==> src/rtl/vga_pattern_pkg.sv <==
// Mode encodings and colour helpers shared by the VGA test-pattern generator.
// Component helpers take the bits-per-colour count and return a 10-bit value.
package vga_pattern_pkg;

    localparam logic [2:0] MODE_BARS  = 3'd0;
    localparam logic [2:0] MODE_CHECK = 3'd1;
    localparam logic [2:0] MODE_RAMP  = 3'd2;
    localparam logic [2:0] MODE_SOLID = 3'd3;
    localparam logic [2:0] MODE_HATCH = 3'd4;

    function automatic logic [9:0] comp_full(input int bpc);
        return 10'((1 << bpc) - 1);
    endfunction

    function automatic logic [9:0] comp_34(input int bpc);
        return 10'(3 << (bpc - 2));
    endfunction

    function automatic logic [9:0] ramp_comp(input int bpc,
                                             input logic [3:0] s);
        return 10'({6'd0, s} << (bpc - 4));
    endfunction

    // {R,G,B} enables for the eight bars, brightest to darkest.
    function automatic logic [2:0] bar_mask(input logic [2:0] idx);
        logic [2:0] m;
        case (idx)
            3'd0:    m = 3'b111;
            3'd1:    m = 3'b110;
            3'd2:    m = 3'b011;
            3'd3:    m = 3'b010;
            3'd4:    m = 3'b101;
            3'd5:    m = 3'b100;
            3'd6:    m = 3'b001;
            default: m = 3'b000;
        endcase
        return m;
    endfunction

endpackage

==> src/rtl/vga_pattern_gen_seg.sv <==
// Saturating segment index across a line; segment size is latched on clear.
// Index tracks the pixel at the current horizontal position.
module vga_seg_counter
    import vga_pattern_pkg::*;
#(
    parameter int HW    = 12,
    parameter int LOG2N = 3
) (
    input  logic             clk_i,
    input  logic             rst_ni,
    input  logic [HW-1:0]    extent_i,
    input  logic             clear_i,
    input  logic             advance_i,
    output logic [LOG2N-1:0] idx_o
);

    localparam logic [LOG2N-1:0] IDX_MAX = '1;

    logic [HW-1:0]    ext_q, ext_d;
    logic [HW-1:0]    cnt_q, cnt_d;
    logic [LOG2N-1:0] idx_q, idx_d;

    always_comb begin
        ext_d = ext_q;
        cnt_d = cnt_q;
        idx_d = idx_q;
        if (clear_i) begin
            ext_d = extent_i;
            cnt_d = '0;
            idx_d = '0;
        end else if (advance_i && idx_q != IDX_MAX) begin
            if (cnt_q == ext_q - 1'b1) begin
                cnt_d = '0;
                idx_d = idx_q + 1'b1;
            end else begin
                cnt_d = cnt_q + 1'b1;
            end
        end
    end

    always_ff @(posedge clk_i or negedge rst_ni) begin
        if (!rst_ni) begin
            ext_q <= '0;
            cnt_q <= '0;
            idx_q <= '0;
        end else begin
            ext_q <= ext_d;
            cnt_q <= cnt_d;
            idx_q <= idx_d;
        end
    end

    assign idx_o = idx_q;

endmodule

==> src/rtl/vga_pattern_gen.sv <==
// VGA test-pattern generator: bars, checkerboard, ramp, solid, cross-hatch.
// Define VGA_PATTERN_SCROLL_EN to scroll checkerboard/hatch by one pixel per frame.
module vga_pattern_gen
    import vga_pattern_pkg::*;
#(
    parameter int BPC       = 8,
    parameter int HW        = 12,
    parameter int VW        = 12,
    parameter int CHK_LOG2  = 5,
    parameter int GRID_LOG2 = 6
) (
    input  logic             i_pixclk,
    input  logic             i_reset_n,
    input  logic [HW-1:0]    i_width,
    input  logic [VW-1:0]    i_height,
    input  logic [2:0]       i_mode,
    input  logic [3*BPC-1:0] i_color,
    input  logic             i_rd,
    input  logic             i_newline,
    input  logic             i_newframe,
    output logic [3*BPC-1:0] o_pixel
);

    localparam logic [BPC-1:0] L34  = BPC'(comp_34(BPC));
    localparam logic [BPC-1:0] FULL = BPC'(comp_full(BPC));
    localparam int XW = (CHK_LOG2 + 1 > GRID_LOG2) ? CHK_LOG2 + 1 : GRID_LOG2;

    logic [HW-1:0]    hpos_q, hpos_d;
    logic [VW-1:0]    ypos_q, ypos_d;
    logic [HW-1:0]    wid_q, wid_d;
    logic [VW-1:0]    hgt_q, hgt_d;
    logic [2:0]       mode_q, mode_d;
    logic             run_q, run_d;
    logic             seen_q, seen_d;
    logic [3*BPC-1:0] pix_q, pix_d;

    logic ev_nf, ev_nl, ev_rd, ln_clr;
    logic [2:0] bar_idx;
    logic [3:0] ramp_idx;
    logic [XW-1:0] xs;
    logic border;
    logic [2:0] m;
    logic [BPC-1:0] gray;
    logic [3*BPC-1:0] pat;

    assign ev_nf  = i_newframe;
    assign ev_nl  = !i_newframe && i_newline;
    assign ev_rd  = !i_newframe && !i_newline && i_rd;
    assign ln_clr = i_newframe || i_newline;

    vga_seg_counter #(.HW(HW), .LOG2N(3)) u_bar_seg (
        .clk_i     (i_pixclk),
        .rst_ni    (i_reset_n),
        .extent_i  (i_width >> 3),
        .clear_i   (ln_clr),
        .advance_i (ev_rd),
        .idx_o     (bar_idx)
    );

    vga_seg_counter #(.HW(HW), .LOG2N(4)) u_ramp_seg (
        .clk_i     (i_pixclk),
        .rst_ni    (i_reset_n),
        .extent_i  (i_width >> 4),
        .clear_i   (ln_clr),
        .advance_i (ev_rd),
        .idx_o     (ramp_idx)
    );

`ifdef VGA_PATTERN_SCROLL_EN
    logic [HW-1:0] off_q, off_d;

    assign off_d = ev_nf ? off_q + 1'b1 : off_q;
    assign xs    = hpos_q[XW-1:0] + off_q[XW-1:0];

    always_ff @(posedge i_pixclk or negedge i_reset_n) begin
        if (!i_reset_n) off_q <= '0;
        else            off_q <= off_d;
    end
`else
    assign xs = hpos_q[XW-1:0];
`endif

    always_comb begin
        hpos_d = hpos_q;
        ypos_d = ypos_q;
        wid_d  = wid_q;
        hgt_d  = hgt_q;
        mode_d = mode_q;
        run_d  = run_q;
        seen_d = seen_q;
        if (ln_clr) begin
            hpos_d = '0;
            wid_d  = i_width;
            hgt_d  = i_height;
            seen_d = 1'b0;
        end
        if (ev_nf) begin
            ypos_d = '0;
            mode_d = i_mode;
            run_d  = 1'b1;
        end else if (ev_nl) begin
            if (seen_q && ypos_q != '1) ypos_d = ypos_q + 1'b1;
        end else if (ev_rd) begin
            seen_d = 1'b1;
            if (hpos_q != '1) hpos_d = hpos_q + 1'b1;
        end
    end

    assign border = (hpos_q == '0) || (hpos_q == wid_q - 1'b1) ||
                    (ypos_q == '0) || (ypos_q == hgt_q - 1'b1);

    assign m    = bar_mask(bar_idx);
    assign gray = BPC'(ramp_comp(BPC, ramp_idx));

    always_comb begin
        pat = '0;
        case (mode_q)
            MODE_BARS:
                pat = {{BPC{m[2]}} & L34, {BPC{m[1]}} & L34, {BPC{m[0]}} & L34};
            MODE_CHECK:
                pat = (xs[CHK_LOG2] ^ ypos_q[CHK_LOG2]) ? '1 : '0;
            MODE_RAMP:
                pat = {gray, gray, gray};
            MODE_SOLID:
                pat = i_color;
            MODE_HATCH:
                pat = (xs[GRID_LOG2-1:0] == '0 ||
                       ypos_q[GRID_LOG2-1:0] == '0) ? '1 : '0;
            default:
                pat = '0;
        endcase
    end

    // Output stays black after reset until a frame start has been seen.
    always_comb begin
        pix_d = pix_q;
        if (ev_rd) begin
            if (!run_q)      pix_d = '0;
            else if (border) pix_d = {FULL, FULL, FULL};
            else             pix_d = pat;
        end
    end

    always_ff @(posedge i_pixclk or negedge i_reset_n) begin
        if (!i_reset_n) begin
            hpos_q <= '0;
            ypos_q <= '0;
            wid_q  <= '0;
            hgt_q  <= '0;
            mode_q <= '0;
            run_q  <= 1'b0;
            seen_q <= 1'b0;
            pix_q  <= '0;
        end else begin
            hpos_q <= hpos_d;
            ypos_q <= ypos_d;
            wid_q  <= wid_d;
            hgt_q  <= hgt_d;
            mode_q <= mode_d;
            run_q  <= run_d;
            seen_q <= seen_d;
            pix_q  <= pix_d;
        end
    end

    assign o_pixel = pix_q;

endmodule

==> config.mk <==
export PLATFORM = ihp-sg13g2
export DESIGN_NAME = vga_pattern_gen
export DESIGN_NICKNAME = d
export VERILOG_FILES = /design/src/rtl/vga_pattern_pkg.sv /design/src/rtl/vga_pattern_gen_seg.sv /design/src/rtl/vga_pattern_gen.sv
export SDC_FILE = /design/constraint.sdc
export NUM_CORES = 1
export LEC_CHECK = 0
export CAP_MARGIN = 20
export CORE_MARGIN = 20
export CORE_UTILIZATION = 55
export CTS_BUF_LIST = sg13g2_buf_4
export CTS_CLUSTER_DIAMETER = 80
export CTS_CLUSTER_SIZE = 4
export DETAILED_ROUTE_END_ITERATION = 8
export DONT_BUFFER_PORTS = 1
export PLACE_DENSITY_LB_ADDON = 0.3
export SETUP_SLACK_MARGIN = 0.5
export SYNTH_ARGS = -nofsm -noshare
export SYNTH_HDL_FRONTEND = slang
export SYNTH_SLANG_ARGS = --single-unit
==> constraint.sdc <==
create_clock -name i_pixclk -period 2.3 [get_ports i_pixclk]
set_input_delay 0.23 -clock i_pixclk [delete_from_list [all_inputs] [get_ports i_pixclk]]
set_output_delay 0.23 -clock i_pixclk [all_outputs]
set_load 0.1 [all_outputs]
== Word level (Yosys, flattened, before mapping) ==
Index checks and enable logic that the tools add are counted.

* Register bits: 125
* Logic and storage cells: 101

* Bitwise operators: 1
* Eq/ne operators: 18
* Reductions and logical operators: 28
* Muxes and demuxes: 30
* Add/sub/neg operators: 10

{| class="wikitable"
|+ Operators with widths
! operator !! number
|-
| 12-bit two-way mux || 14
|-
| 24-bit case mux with 5 select lines || 1
|-
| 24-bit two-way mux || 4
|-
| 12-bit by 1-bit adder with 12-bit output, second input constant || 4
|-
| 12-bit equality test || 4
|-
| 12-bit logical NOT || 2
|-
| 12-bit != test, second input constant || 2
|-
| 12-bit by 1-bit subtractor with 12-bit output, second input constant || 2
|-
| 3-bit case mux with 7 select lines || 1
|-
| 3-bit by 2-bit equality test with 1-bit output, second input constant || 4
|-
| 3-bit equality test, second input constant || 4
|-
| 6-bit logical NOT || 2
|-
| 4-bit two-way mux || 3
|-
| 2-bit nonzero test || 6
|-
| 9-bit by 1-bit subtractor with 10-bit output, second input constant || 1
|-
| 3-bit two-way mux || 3
|-
| 8-bit by 1-bit subtractor with 9-bit output, second input constant || 1
|-
| 3-bit by 1-bit equality test with 1-bit output, second input constant || 2
|-
| 1-bit logical AND || 6
|-
| 3-bit logical NOT || 2
|-
| 2-bit AND reduction || 3
|-
| 1-bit logical OR || 5
|-
| 4-bit by 1-bit adder with 4-bit output, second input constant || 1
|-
| 1-bit two-way mux || 4
|-
| 5 further kinds || 6
|}

== Depth between registers and ports, before layout ==
Gate-level depths: netlist of the first run.

* Depth in word-level cells: 7
* Gate-level depth with buffers: 11
* Mapped depth without buffers: 7

== By module ==
From an unflattened synthesis of the first run, not the netlist that was laid out.

* Cells, all modules: 827
* Area, all modules: 13905.0 um^2

{| class="wikitable"
|+ Modules (own cells, without submodules)
! module !! instances !! cells each !! area an instance (um^2)
|-
| vga_pattern_gen || 1 || 492 || 7964.8
|-
| vga_seg_counter (u_ramp_seg) || 1 || 172 || 3080.8
|-
| vga_seg_counter (u_bar_seg) || 1 || 163 || 2859.4
|}

== Least setup slack after synthesis of the first run ==
OpenSTA, ideal clock, no wires.

* Path type: flip-flop to flip-flop
* Start: register hgt_q[1]
* End: register pix_q[6], in the netlist o_pixel[6]
* Path slack: 674 ps
* Arrival time: 1501 ps
* Cell stages (with the launch flop): 10
* Path buffers: 2
* Required time: 2175 ps
* Cells stage by stage: dfrbpq_1 > buf_16 > nor4_2 > nand3_1 > nor4_2 > a221oi_1 > nor4_2 > buf_8 > nor3_2 > a21oi_2

* Longest elaborated chain between the ends: 5

{| class="wikitable"
|+ Ends and longest elaborated chain
! what !! RTL line !! RTL
|-
| start, declared || vga_pattern_gen.sv:31 || <nowiki>logic [VW-1:0] hgt_q, hgt_d;</nowiki>
|-
| start signal, assigned || vga_pattern_gen.sv:158 || <nowiki>hgt_q <= hgt_d;</nowiki>
|-
| 12-bit by 1-bit subtractor with 12-bit output || vga_pattern_gen.sv:110 || <nowiki>(ypos_q == '0) || (ypos_q == hgt_q - 1'b1);</nowiki>
|-
| 12-bit equality test || vga_pattern_gen.sv:110 ||
|-
| 1-bit logical OR || vga_pattern_gen.sv:110 ||
|-
| 24-bit two-way mux || vga_pattern_gen.sv:139 || <nowiki>else if (border) pix_d = {FULL, FULL, FULL};</nowiki>
|-
| 24-bit two-way mux || vga_pattern_gen.sv:138 || <nowiki>if (!run_q) pix_d = '0;</nowiki>
|-
| end signal, assigned || vga_pattern_gen.sv:162 || <nowiki>pix_q <= pix_d;</nowiki>
|-
| end, declared || vga_pattern_gen.sv:35 || <nowiki>logic [3*BPC-1:0] pix_q, pix_d;</nowiki>
|}

Every way passes these cells.
A chain may end at the register's enable or synchronous reset.

== Final worst setup path of the first run ==
* Start: register hgt_q[0]
* End: register pix_q[6], in the netlist o_pixel[6]

The elaborated chain is that of the path after synthesis.

==> out/metrics.json, run 1 <==
{
  "initial_drc_count": {"value": 360},
  "drt_first_pass_iters": {"value": 4},
  "muxShareOfSynthArea": {"value": 0.05083},
  "share_of_final_layout_standard_cells_stronger_than_drive_strength_1": {"value": 0.1042},
  "fp.coreArea": {"value": 0.02222, "unit": "mm^2"},
  "synth-seq-area-share": {"value": 0.4211},
  "residual_overflow_from_global_routing": {"value": 0},
  "period_share": {"value": 0.7399},
  "type_of_the_most_critical_hold_path": {"value": "in2async"},
  "gp_weighted_congestion": {"value": 0.5462},
  "die_area": {"value": 0.03654, "unit": "mm^2"},
  "fin_tns_setup": {"value": 0, "unit": "ns"},
  "violated_checks": {"value": "max-fanout violations"},
  "cts_max_path_buffers": {"value": 2},
  "placement.cell_area": {"value": 0.01220, "unit": "mm^2"},
  "outcome": {"value": "finished with violations"},
  "finish.utilization": {"value": 0.5755},
  "highest_attainable_clock_frequency": {"value": 587.6, "unit": "MHz"},
  "pin_count": {"value": 80},
  "cp_data_required_time": {"value": 2.48, "unit": "ns"},
  "placement_rows": {"value": 39},
  "ys_seq_elements": {"value": 108},
  "clk_pin_slew_worst_paths": {"value": 0.05, "unit": "ns"},
  "finalWirelength": {"value": 22800, "unit": "um"},
  "antenna_violating_nets_post_route": {"value": 0},
  "detailedPlacementHpwl": {"value": 17050, "unit": "um"},
  "syn_area_per_cell": {"value": 15.57, "unit": "um^2"},
  "fin_area": {"value": 0.01279, "unit": "mm^2"},
  "number_of_global_route_vias_before_repair": {"value": 5497},
  "syn_nets": {"value": 863},
  "maxcap_violations": {"value": 0},
  "pwr_density_cell": {"value": 307.3, "unit": "mW/mm^2"},
  "detail_route.wl_per_cell": {"value": 27.64, "unit": "um"},
  "crit_path_buffers_inverters": {"value": 4},
  "antenna_cells_inserted": {"value": 0},
  "track_usage": {"value": 0.08287},
  "worstPathArrival": {"value": 1.88, "unit": "ns"},
  "ir_drop": {"value": 3.617, "unit": "mV"},
  "timing_worst_slew_pin_value": {"value": 0.4579, "unit": "ns"},
  "period_minus_slack": {"value": 1.702, "unit": "ns"},
  "max_stage_delay": {"value": 0.23, "unit": "ns"},
  "cts_tree": {"value": "built"},
  "post_synth_inst_count": {"value": 807},
  "rsz0062_at_grt": {"value": "no"},
  "slowest_stage": {"value": "sg13g2_dfrbpq_2"},
  "chain_of_cells_forming_the_critical_path": {"value": "nor4_2, buf_2, nand3_1, buf_2, nor4_2, a221oi_1, nor4_2, buf_8, buf_2, nor3_2, a21oi_2"},
  "relative_slew_slack": {"value": 0.8174},
  "synth-simple-area-share": {"value": 0.2504},
  "drv_slew": {"value": 0},
  "grt_first_pass_wirelength": {"value": 35390, "unit": "um"},
  "cts.htree.levels": {"value": 4},
  "worstPathMaxFanout": {"value": 8},
  "count_of_fill_cells_added_during_filler_insertion": {"value": 1154},
  "synth_to_final_area_change": {"value": 1.776, "unit": "%"},
  "timing_hold_violations_final": {"value": 0},
  "drc": {"value": 0},
  "synthDistinctLibCells": {"value": 37},
  "via_count": {"value": 5632},
  "numClockSinks": {"value": 108},
  "grt_max_degree": {"value": 109},
  "synth_comb_area_leader": {"value": "simple AND/OR/NAND/NOR gates"},
  "fp.dieH": {"value": 191.1, "unit": "um"},
  "worst_setup_path_end_kind": {"value": "flip-flop"},
  "area.sequential": {"value": 0.005293, "unit": "mm^2"},
  "multiInputGateArea": {"value": 0.006414, "unit": "mm^2"},
  "well_tap_count": {"value": 0},
  "cts_made_buffers": {"value": 17},
  "dieWidth": {"value": 191.1, "unit": "um"},
  "setup_violations": {"value": 0},
  "worst-setup-path-type": {"value": "reg2reg"},
  "post_layout_net_count": {"value": 879},
  "synth.cell_area": {"value": 0.01256, "unit": "mm^2"},
  "timing.critical_path.max_delay_family": {"value": "simple AND/OR/NAND/NOR gates"},
  "drt-vias-per-instance": {"value": 6.827},
  "fanout_violations": {"value": 1},
  "startpoint_type": {"value": "flip-flop"},
  "share_of_the_synthesized_area_in_compound_gates_ao_oa_aoi_oai": {"value": 0.1388},
  "post_synth_xor_area_fraction": {"value": 0.06585},
  "synth.yosys.warnings": {"value": 1},
  "worstSkewPairLatency": {"value": 0.31, "unit": "ns"},
  "yosys_most_used_dff": {"value": "sg13g2_dfrbpq_1"},
  "fin_skew": {"value": 0.008681, "unit": "ns"},
  "initial_antenna_violation_count": {"value": 0},
  "reported_leakage_power": {"value": 653.8, "unit": "nW"},
  "placement.io_buffers": {"value": 0},
  "initial_utilization": {"value": 0.5655},
  "root_buffer": {"value": "sg13g2_buf_4"}
}
-- report_power, final --
group / internal [mW] / switching, mW / total, mW
clock network: 0.276 / 0.395 / 0.671
registers: 2.64 / 0.307 / 2.95
logic: 0.153 / 0.160 / 0.313
-- area by class of cell --
| class | count | area share |
|---|---|---|
| Clock buffer | 17 | 0.01930 |
| Clock inverter | 4 | 0.001703 |
| Inverter | 31 | 0.01320 |
| Multi-Input combinational cell | 595 | 0.5016 |
| Sequential cell | 108 | 0.4139 |
| Timing Repair Buffer | 70 | 0.05037 |
-- final timing paths --
path	slack, ns	to	depth (start not counted)	start
worst min-delay path	0.03	u_bar_seg.cnt_q[5]	0	i_reset_n
min in group i_pixclk	0.03	mode_q[1]	2	i_newframe
worst max-delay path	0.60	o_pixel[6]	11	hgt_q[0]
max in group asynchronous	2.18	o_pixel[12]	0	i_reset_n
worst min register to register	0.31	u_bar_seg.idx_o[2]	2	u_bar_seg.idx_o[2]
worst max register to register	0.60	o_pixel[6]	11	hgt_q[0]
-- stage by stage --
step           worst slack [ns]  std cells  hold slack (ns)  total power, mW
3_3_place_gp             0.4457        785           0.2850            3.259
5_1_grt                  0.4910        825        0.0004224            4.053
6_report                 0.5982        825          0.02898            3.930
4_1_cts                  0.4916        811          0.01137            3.941
3_5_place_dp             0.2750        785           0.2957            3.274
2_1_floorplan            0.6744        807           0.2714            3.226
-- layout by cell type (no fill, tap or decap) --
cell type,Yosys,final
sg13g2_inv_1,31,35
sg13g2_or2_1,4,4
sg13g2_nor4_2,3,7
sg13g2_nor2b_1,19,19
sg13g2_nand2_1,59,59
sg13g2_buf_2,6,10
sg13g2_mux2_2,2,2
sg13g2_nand4_1,15,15
sg13g2_xor2_1,18,18
sg13g2_nand2b_1,20,20
sg13g2_a21oi_1,87,87
sg13g2_or4_1,6,6
sg13g2_nor2_1,66,66
sg13g2_nand3_1,30,30
sg13g2_and3_1,7,7
sg13g2_a221oi_1,8,8
sg13g2_or3_2,1,1
sg13g2_xnor2_1,39,39
sg13g2_dfrbpq_1,108,107
sg13g2_a21oi_2,20,20
sg13g2_a22oi_1,6,6
sg13g2_and4_1,6,6
sg13g2_or3_1,4,4
sg13g2_and2_1,18,18
sg13g2_nor2b_2,13,13
sg13g2_nor4_1,14,10
sg13g2_nor3_1,31,29
sg13g2_buf_8,5,1
sg13g2_buf_4,5,21
sg13g2_nor3_2,8,10
sg13g2_buf_1,53,47
sg13g2_o21ai_1,35,35
sg13g2_dfrbpq_2,0,1
sg13g2_a21o_1,13,13
sg13g2_nand3b_1,10,10
sg13g2_mux2_1,33,33
sg13g2_dlygate4sd3_1,0,8
-- synthesized netlist by cell type, types with 19 or more instances --
| cell | instances | share of area |
|---|---|---|
| sg13g2_nand3_1 | 30 | 0.022 |
| sg13g2_dfrbpq_1 | 108 | 0.42 |
| sg13g2_a21oi_1 | 87 | 0.063 |
| sg13g2_inv_1 | 31 | 0.013 |
| sg13g2_nor3_1 | 31 | 0.022 |
| sg13g2_nand2b_1 | 20 | 0.014 |
| sg13g2_nor2b_1 | 19 | 0.014 |
| sg13g2_a21oi_2 | 20 | 0.023 |
| sg13g2_mux2_1 | 33 | 0.048 |
| sg13g2_nand2_1 | 59 | 0.034 |
| sg13g2_buf_1 | 53 | 0.031 |
| sg13g2_o21ai_1 | 35 | 0.025 |
| sg13g2_nor2_1 | 66 | 0.038 |
| sg13g2_xnor2_1 | 39 | 0.045 |
-- registers in the layout, summed over array words and instances (netlist names) --
name,cells
seen_q,1
run_q,1
u_ramp_seg.idx_o,4
mode_q,3
hgt_q,12
wid_q,12
u_ramp_seg.cnt_q,12
o_pixel,24
u_bar_seg.cnt_q,12
u_bar_seg.idx_o,3
hpos_q,12
ypos_q,12
-- kinds of logic (layout without fill, tap and decap cells) --
group | after synthesis | after routing
and+or+nand+nor | 334 | 334
AOI/OAI and AO/OA | 169 | 169
DFF | 108 | 108
buffers and inverters | 104 | 122
xor gates and xnor gates | 57 | 57
muxes | 35 | 35
-- what timing repair did --
item | CTS | global route
endpoints found under the hold margin | 14 | 6
setup buffers | 3 | 6
hold buffers | 2 | 6
endpoints found under the setup margin | 29 | 45
pin swaps | 3 | 8
resized for setup | 3 | 13
-- routing by layer --
layer | share of wire | track usage | wire, um
Metal5 | 0.00018 | 0 | 4
Metal4 | 0.046 | 0.001356 | 1047
Metal3 | 0.44 | 0.1315 | 10140
Metal2 | 0.51 | 0.2074 | 11610
Note: power is estimated with default switching activity, not from simulation.
==> run 2: changes to the inputs <==
Settings changed: ABC_AREA set to 1.
Clock period 2.3 ns to 1.8 ns, I/O delays scaled along.
==> run 2 against run 1 <==
Against the previous run:
- the run ends with negative hold slack, max-fanout violations unresolved
- synthesized cell count up 5.1%
- sequential share of layout area down 1.6 points
- core utilization up 8.3 points
- global-route usage up 0.57 points
- sequential cell count unchanged
- clock skew down 0.00078 ns
- critical path depth up 4
- sequential power up 27%
- final cell count up 19%
- die area down 6.1%
- clock-buffer cell count unchanged
==> out/metrics.json, run 2 <==
{
  "layout_common_cells": {"value": "sg13g2_nand2_1, sg13g2_dfrbpq_1, sg13g2_inv_1, sg13g2_buf_1, sg13g2_nor2_1"},
  "dieWidth": {"value": 185.3, "unit": "um"},
  "rsz0062_at_grt": {"value": "yes"},
  "startpoint_type": {"value": "flip-flop"},
  "drc": {"value": 0},
  "synthDistinctLibCells": {"value": 31},
  "fanout_violations": {"value": 1},
  "reported_leakage_power": {"value": 503.4, "unit": "nW"},
  "gp_weighted_congestion": {"value": 0.4782},
  "mostFrequentLayoutCell": {"value": "sg13g2_nand2_1"},
  "initial_utilization": {"value": 0.5725},
  "syn_nets": {"value": 904},
  "timing_worst_slew_pin_value": {"value": 0.4581, "unit": "ns"},
  "worstSkewPairLatency": {"value": 0.30, "unit": "ns"},
  "setup_violations": {"value": 0},
  "worst-setup-path-type": {"value": "reg2reg"},
  "synth.cell_area": {"value": 0.01161, "unit": "mm^2"},
  "die_area": {"value": 0.03433, "unit": "mm^2"},
  "initial_antenna_violation_count": {"value": 0},
  "timing_hold_violations_final": {"value": 10},
  "root_buffer": {"value": "sg13g2_buf_4"},
  "synth_top_cell_area_share": {"value": 0.4558},
  "crit_path_buffers_inverters": {"value": 2},
  "max_ffs_per_register": {"value": 24},
  "cp_data_required_time": {"value": 1.98, "unit": "ns"},
  "drv_slew": {"value": 0},
  "via_count": {"value": 6020},
  "cts_made_buffers": {"value": 17},
  "well_tap_count": {"value": 0},
  "slowest_stage": {"value": "sg13g2_dfrbpq_2"},
  "track_usage": {"value": 0.08853},
  "synth.yosys.warnings": {"value": 1},
  "yosys_most_used_dff": {"value": "sg13g2_dfrbpq_1"},
  "period_share": {"value": 0.9544},
  "initial_drc_count": {"value": 428},
  "number_of_global_route_vias_before_repair": {"value": 5667},
  "antenna_cells_inserted": {"value": 0},
  "chain_of_cells_forming_the_critical_path": {"value": "nor2_2, nand4_1, nor3_2, buf_1, nand3_1, nand2_2, nand2_2, nand2_2, nand2_2, nor2b_2, nand2_2, nand2_2, buf_8, o21ai_1, nand2_1"},
  "drt_first_pass_iters": {"value": 5},
  "max_stage_delay": {"value": 0.20, "unit": "ns"},
  "syn_area_per_cell": {"value": 13.69, "unit": "um^2"},
  "placement_rows": {"value": 37},
  "period_minus_slack": {"value": 1.718, "unit": "ns"},
  "fp.coreArea": {"value": 0.02027, "unit": "mm^2"},
  "cts.htree.levels": {"value": 4},
  "synth.most_common_cell": {"value": "sg13g2_nand2_1"},
  "placement.io_buffers": {"value": 0},
  "type_of_the_most_critical_hold_path": {"value": "in2async"},
  "r2r_slack": {"value": 0.08, "unit": "ns"},
  "worst_setup_path_end_kind": {"value": "flip-flop"},
  "cts_tree": {"value": "built"},
  "share_of_final_layout_standard_cells_stronger_than_drive_strength_1": {"value": 0.1561},
  "detailroute.wirelength.metal3": {"value": 9134, "unit": "um"},
  "routed-wl-metal4": {"value": 1291, "unit": "um"},
  "worst_path_most_repeated_cell": {"value": "sg13g2_nand2_2"},
  "antenna_violating_nets_post_route": {"value": 0},
  "timing.critical_path.max_delay_family": {"value": "simple AND/OR/NAND/NOR gates"},
  "holdWs": {"value": -0.01060, "unit": "ns"},
  "detailedPlacementHpwl": {"value": 16050, "unit": "um"},
  "post_synth_inst_count": {"value": 848},
  "setup_slack": {"value": 0.08201, "unit": "ns"},
  "grt_max_degree": {"value": 109},
  "outcome": {"value": "finished with violations"},
  "post_placement_setup_slack": {"value": 0.06365, "unit": "ns"},
  "synth_to_final_area_change": {"value": 15.01, "unit": "%"},
  "relative_slew_slack": {"value": 0.8173},
  "violated_checks": {"value": "negative hold slack, max-fanout violations"},
  "maxcap_violations": {"value": 0},
  "drt-vias-per-instance": {"value": 6.143},
  "post_layout_net_count": {"value": 1034},
  "residual_overflow_from_global_routing": {"value": 0},
  "pin_count": {"value": 80},
  "synth_top_area_cell": {"value": "sg13g2_dfrbpq_1"},
  "ir_drop": {"value": 4.405, "unit": "mV"},
  "synth-seq-area-share": {"value": 0.4558},
  "synthTopCellsByCount": {"value": "sg13g2_nand2_1, sg13g2_dfrbpq_1, sg13g2_nor2_1"},
  "numClockSinks": {"value": 108},
  "synth_area_leaders": {"value": "sg13g2_dfrbpq_1, sg13g2_nand2_1, sg13g2_nor2_1"},
  "fin_skew": {"value": 0.007896, "unit": "ns"},
  "final_non_filler_cells": {"value": 980},
  "finalWirelength": {"value": 23160, "unit": "um"},
  "detail_route.wl_per_cell": {"value": 23.64, "unit": "um"},
  "grt_first_pass_wirelength": {"value": 35740, "unit": "um"},
  "clk_pin_slew_worst_paths": {"value": 0.06, "unit": "ns"},
  "dpl.cell_count": {"value": 860},
  "cts_max_path_buffers": {"value": 2},
  "fp.dieH": {"value": 185.3, "unit": "um"},
  "worstPathMaxFanout": {"value": 7},
  "highest_attainable_clock_frequency": {"value": 582.1, "unit": "MHz"},
  "metal2Wirelength": {"value": 12730, "unit": "um"},
  "worstPathArrival": {"value": 1.90, "unit": "ns"},
  "ys_seq_elements": {"value": 108},
  "pwr_density_cell": {"value": 380.9, "unit": "mW/mm^2"}
}
-- run 2: cell count changes after synthesis, moves of 29 or more --
cell and change:
sg13g2_o21ai_1 +34, sg13g2_inv_1 +63, sg13g2_buf_1 -35, sg13g2_nand2_1 +138, sg13g2_a21oi_1 -32, sg13g2_nor2_1 +29
sg13g2_mux2_1 -29
-- run 2: routing by layer --
layer	vias up	share of wire	global-route usage
Metal5	-	0.00022	0
Metal4	4	0.056	0.001981
Metal3	232	0.39	0.1256
Metal2	2696	0.55	0.2401
Metal1	3088	-	-
-- run 2: cells by family after synthesis --
logic type                after synthesis  share of synthesized area
and+or+nand+nor                       427                     0.2973
AOI/OAI and AO/OA                     143                     0.1185
buffers and inverters                 122                    0.06706
DFF                                   108                     0.4558
xor gates and xnor gates               44                    0.05503
muxes                                   4                   0.006253
-- run 2: worst reg2reg max path, delay by kind of cell, from the launching register on --
kind | cells | stage delay (ns)
and+or+nand+nor | 12 | 1.09
buffers and inverters | 2 | 0.23
DFF | 1 | 0.20
AOI/OAI and AO/OA | 1 | 0.09
-- run 2: path summary, 6_finish.rpt --
path,start,end,cells past startpoint
setup / recovery,hgt_q[1],o_pixel[10],15
hold / removal,i_reset_n,u_ramp_seg.cnt_q[8],0
setup reg to reg,hgt_q[1],o_pixel[10],15
hold reg to reg,u_ramp_seg.cnt_q[6],u_ramp_seg.cnt_q[6],2
max in group asynchronous,i_reset_n,u_ramp_seg.cnt_q[6],1
min in group i_pixclk,i_newline,ypos_q[11],4
-- run 2: timing repair --
item | in CTS | in global routing
setup buffers | 41 | 26
pin swaps | 44 | 43
endpoints found under the setup margin | 73 | 78
endpoints found under the hold margin | 40 | 1
gates resized for setup | 57 | 46
hold buffers | 28 | 1
-- run 2: final cells by class --
cell class | instances | area [um^2]
fillers | 1020 | 6926
multi-input cells | 618 | 5815
flip-flops and latches | 108 | 5314
repair buffers | 137 | 1392
inverters | 96 | 558.8
clock buffers | 17 | 246.8
clock inverters | 4 | 21.77
-- run 2: where the power goes --
part	switching [mW]	internal [mW]
combinational	0.249	0.199
sequential	0.383	3.38
clock	0.519	0.353
total	1.15	3.93
-- run 2: through the flow --
step	setup TNS, ns	utilization	hold slack [ns]	total power [mW]	instance area [um^2]
floorplan	0	-	0.2679	4.059	11650
global placement	0	0.5769	0.2484	4.136	11700
detailed placement	0	0.5769	0.2491	4.153	11700
CTS	0	0.6384	0.03743	5.082	12940
global route	-1.777	0.6584	0.01744	5.255	13350
finish	0	0.6584	-0.01060	5.084	13350
==> run 3: changes to the inputs <==
Settings changed: CORE_MARGIN 20 to not set.
==> run 3 against run 2 <==
Against the previous run:
- the flow still finishes with violations (negative hold slack, max-fanout violations)
- register-to-register slack lost 0.03 ns
- critical path depth rose by 3
- final cell count increased by 1.0%
- worst hold slack gained 0.0032 ns
- setup slack lost 0.033 ns
- non-clock buffer count up 10
- global-route usage rose by 0.25 points
- largest cell class unchanged
==> out/metrics.json, run 3 (synthesis gave the netlist of run 2 again) <==
{
  "worst-setup-path-type": {"value": "reg2reg"},
  "pin_count": {"value": 80},
  "outcome": {"value": "finished with violations"},
  "fin_area": {"value": 0.01342, "unit": "mm^2"},
  "post_layout_net_count": {"value": 1044},
  "grt_max_degree": {"value": 109},
  "violated_checks": {"value": "negative hold slack, max-fanout violations"},
  "initial_antenna_violation_count": {"value": 0},
  "drt_first_pass_iters": {"value": 5},
  "die_area": {"value": 0.03250, "unit": "mm^2"},
  "worstPathArrival": {"value": 1.93, "unit": "ns"},
  "initial_utilization": {"value": 0.5574},
  "pwr_density_cell": {"value": 378.5, "unit": "mW/mm^2"},
  "clk_pin_slew_worst_paths": {"value": 0.06, "unit": "ns"},
  "worstPathMaxFanout": {"value": 6},
  "area.sequential": {"value": 0.005311, "unit": "mm^2"},
  "period_share": {"value": 0.9726},
  "placement_rows": {"value": 38},
  "root_buffer": {"value": "sg13g2_buf_4"},
  "cts_max_path_buffers": {"value": 2},
  "placement.cell_area": {"value": 0.01170, "unit": "mm^2"},
  "well_tap_count": {"value": 0},
  "reported_leakage_power": {"value": 534.0, "unit": "nW"},
  "relative_slew_slack": {"value": 0.8174},
  "setup_violations": {"value": 0},
  "share_of_final_layout_standard_cells_stronger_than_drive_strength_1": {"value": 0.1434},
  "initial_drc_count": {"value": 397},
  "worst_setup_path_end_kind": {"value": "flip-flop"},
  "fp.dieH": {"value": 180.3, "unit": "um"},
  "drt-vias-per-instance": {"value": 6.117},
  "grt_first_pass_wirelength": {"value": 35670, "unit": "um"},
  "synth_to_final_area_change": {"value": 15.65, "unit": "%"},
  "timing_hold_violations_final": {"value": 7},
  "residual_overflow_from_global_routing": {"value": 0},
  "track_usage": {"value": 0.09108},
  "cts_tree": {"value": "built"},
  "multiInputGateArea": {"value": 0.005788, "unit": "mm^2"},
  "number_of_global_route_vias_before_repair": {"value": 5758},
  "type_of_the_most_critical_hold_path": {"value": "in2async"},
  "dieWidth": {"value": 180.3, "unit": "um"},
  "drc": {"value": 0},
  "finish.utilization": {"value": 0.6447},
  "holdWs": {"value": -0.007374, "unit": "ns"},
  "ir_drop": {"value": 7.370, "unit": "mV"},
  "fp.coreArea": {"value": 0.02082, "unit": "mm^2"},
  "worstSkewPairLatency": {"value": 0.30, "unit": "ns"},
  "startpoint_type": {"value": "flip-flop"},
  "maxcap_violations": {"value": 0},
  "finalWirelength": {"value": 22880, "unit": "um"},
  "layout_common_cells": {"value": "sg13g2_nand2_1, sg13g2_dfrbpq_1, sg13g2_buf_1, sg13g2_inv_1, sg13g2_nor2_1"},
  "antenna_violating_nets_post_route": {"value": 0},
  "drv_slew": {"value": 0},
  "fanout_violations": {"value": 1},
  "detail_route.wl_per_cell": {"value": 23.11, "unit": "um"},
  "timing_worst_slew_pin_value": {"value": 0.4577, "unit": "ns"},
  "count_of_fill_cells_added_during_filler_insertion": {"value": 1056},
  "rsz0062_at_grt": {"value": "yes"},
  "p_total": {"value": 5.081, "unit": "mW"},
  "max_ffs_per_register": {"value": 24},
  "cp_data_required_time": {"value": 1.98, "unit": "ns"},
  "cts.htree.levels": {"value": 4},
  "highest_attainable_clock_frequency": {"value": 571.2, "unit": "MHz"},
  "antenna_cells_inserted": {"value": 0},
  "numClockSinks": {"value": 108},
  "detailedPlacementHpwl": {"value": 15670, "unit": "um"},
  "fin_tns_setup": {"value": 0, "unit": "ns"},
  "placement.io_buffers": {"value": 0},
  "fin_skew": {"value": 0.009342, "unit": "ns"},
  "via_count": {"value": 6056},
  "cts_made_buffers": {"value": 17},
  "mostFrequentLayoutCell": {"value": "sg13g2_nand2_1"},
  "period_minus_slack": {"value": 1.751, "unit": "ns"},
  "gp_weighted_congestion": {"value": 0.5167}
}
==> run 3: cell types whose count changed in the layout (fill, tap and decap cells not counted), moves of 2 or more <==
cell             delta
sg13g2_dfrbpq_1     +2
sg13g2_buf_8        +2
sg13g2_buf_1        +8
sg13g2_dfrbpq_2     -2
sg13g2_nand2_1     +11
sg13g2_nand2_2     -11
==> run 3: path summary, 6_finish.rpt <==
| kind | from | slack [ns] | cells after the start | end |
|---|---|---|---|---|
| setup / recovery | hgt_q[3] | 0.05 | 18 | o_pixel[3] |
| hold / removal | i_reset_n | -0.007 | 0 | u_bar_seg.cnt_q[9] |
| setup reg to reg | hgt_q[3] | 0.05 | 18 | o_pixel[3] |
| hold reg to reg | u_ramp_seg.cnt_q[11] | 0.31 | 1 | u_ramp_seg.cnt_q[11] |
| max in group asynchronous | i_reset_n | 1.37 | 1 | u_ramp_seg.cnt_q[9] |
| min in group i_pixclk | i_width[6] | 0.03 | 2 | wid_q[6] |
==> run 3: routing by layer <==
metal   GRT usage  wire (um)  vias to the layer above
Metal4   0.004390       1059                        2
Metal5          0          9                        -
Metal1          -          -                     3106
Metal2     0.2453      12690                     2767
Metal3     0.1288       9121                      181
==> run 3: per-stage QoR <==
stage,std cells,worst slack [ns],hold WS (ns)
5_1_grt,990,-0.07300,0.003588
3_3_place_gp,860,0.09901,0.2454
2_1_floorplan,848,0.3405,0.2679
6_report,990,0.04941,-0.007374
3_5_place_dp,860,0.02887,0.2440
4_1_cts,957,0.1557,0.0008803
==> run 3: layout make-up <==
cell class              instances  share of cell area
clock buffers                  17             0.01838
clock inverters                 4            0.001622
inverters                      96             0.04150
multi-input cells             618              0.4312
flip-flops and latches        108              0.3956
repair buffers                147              0.1117
==> run 3: power breakdown <==
part           switching [mW]  internal [mW]  total, mW
registers               0.381           3.38       3.76
clock network           0.515          0.353      0.868
logic                   0.248          0.204      0.452
total                    1.14           3.94       5.08
==> run 3: worst max-delay path, cell delays in order (launching register included) <==
cell and delay, ns:
sg13g2_dfrbpq_1 0.20, sg13g2_inv_1 0.07, sg13g2_nand4_1 0.16, sg13g2_buf_1 0.12, sg13g2_buf_1 0.08, sg13g2_buf_1 0.08
sg13g2_nand2_1 0.05, sg13g2_nand2_1 0.08, sg13g2_xnor2_1 0.11, sg13g2_nor2_1 0.08, sg13g2_nand2_1 0.08, sg13g2_nor2_2 0.06
sg13g2_nand2_1 0.05, sg13g2_nor2b_1 0.08, sg13g2_nand2_2 0.09, sg13g2_nand2_2 0.07, sg13g2_buf_8 0.09, sg13g2_o21ai_1 0.06
sg13g2_nand2_1 0.04
==> run 3: timing repair <==
action / 4_1_cts / 5_1_grt
endpoints found under the hold margin: 34 / 9
gates resized for setup: 56 / 39
setup buffers: 54 / 23
setup endpoints to repair: 75 / 76
pin swaps: 32 / 35
hold buffers: 22 / 8
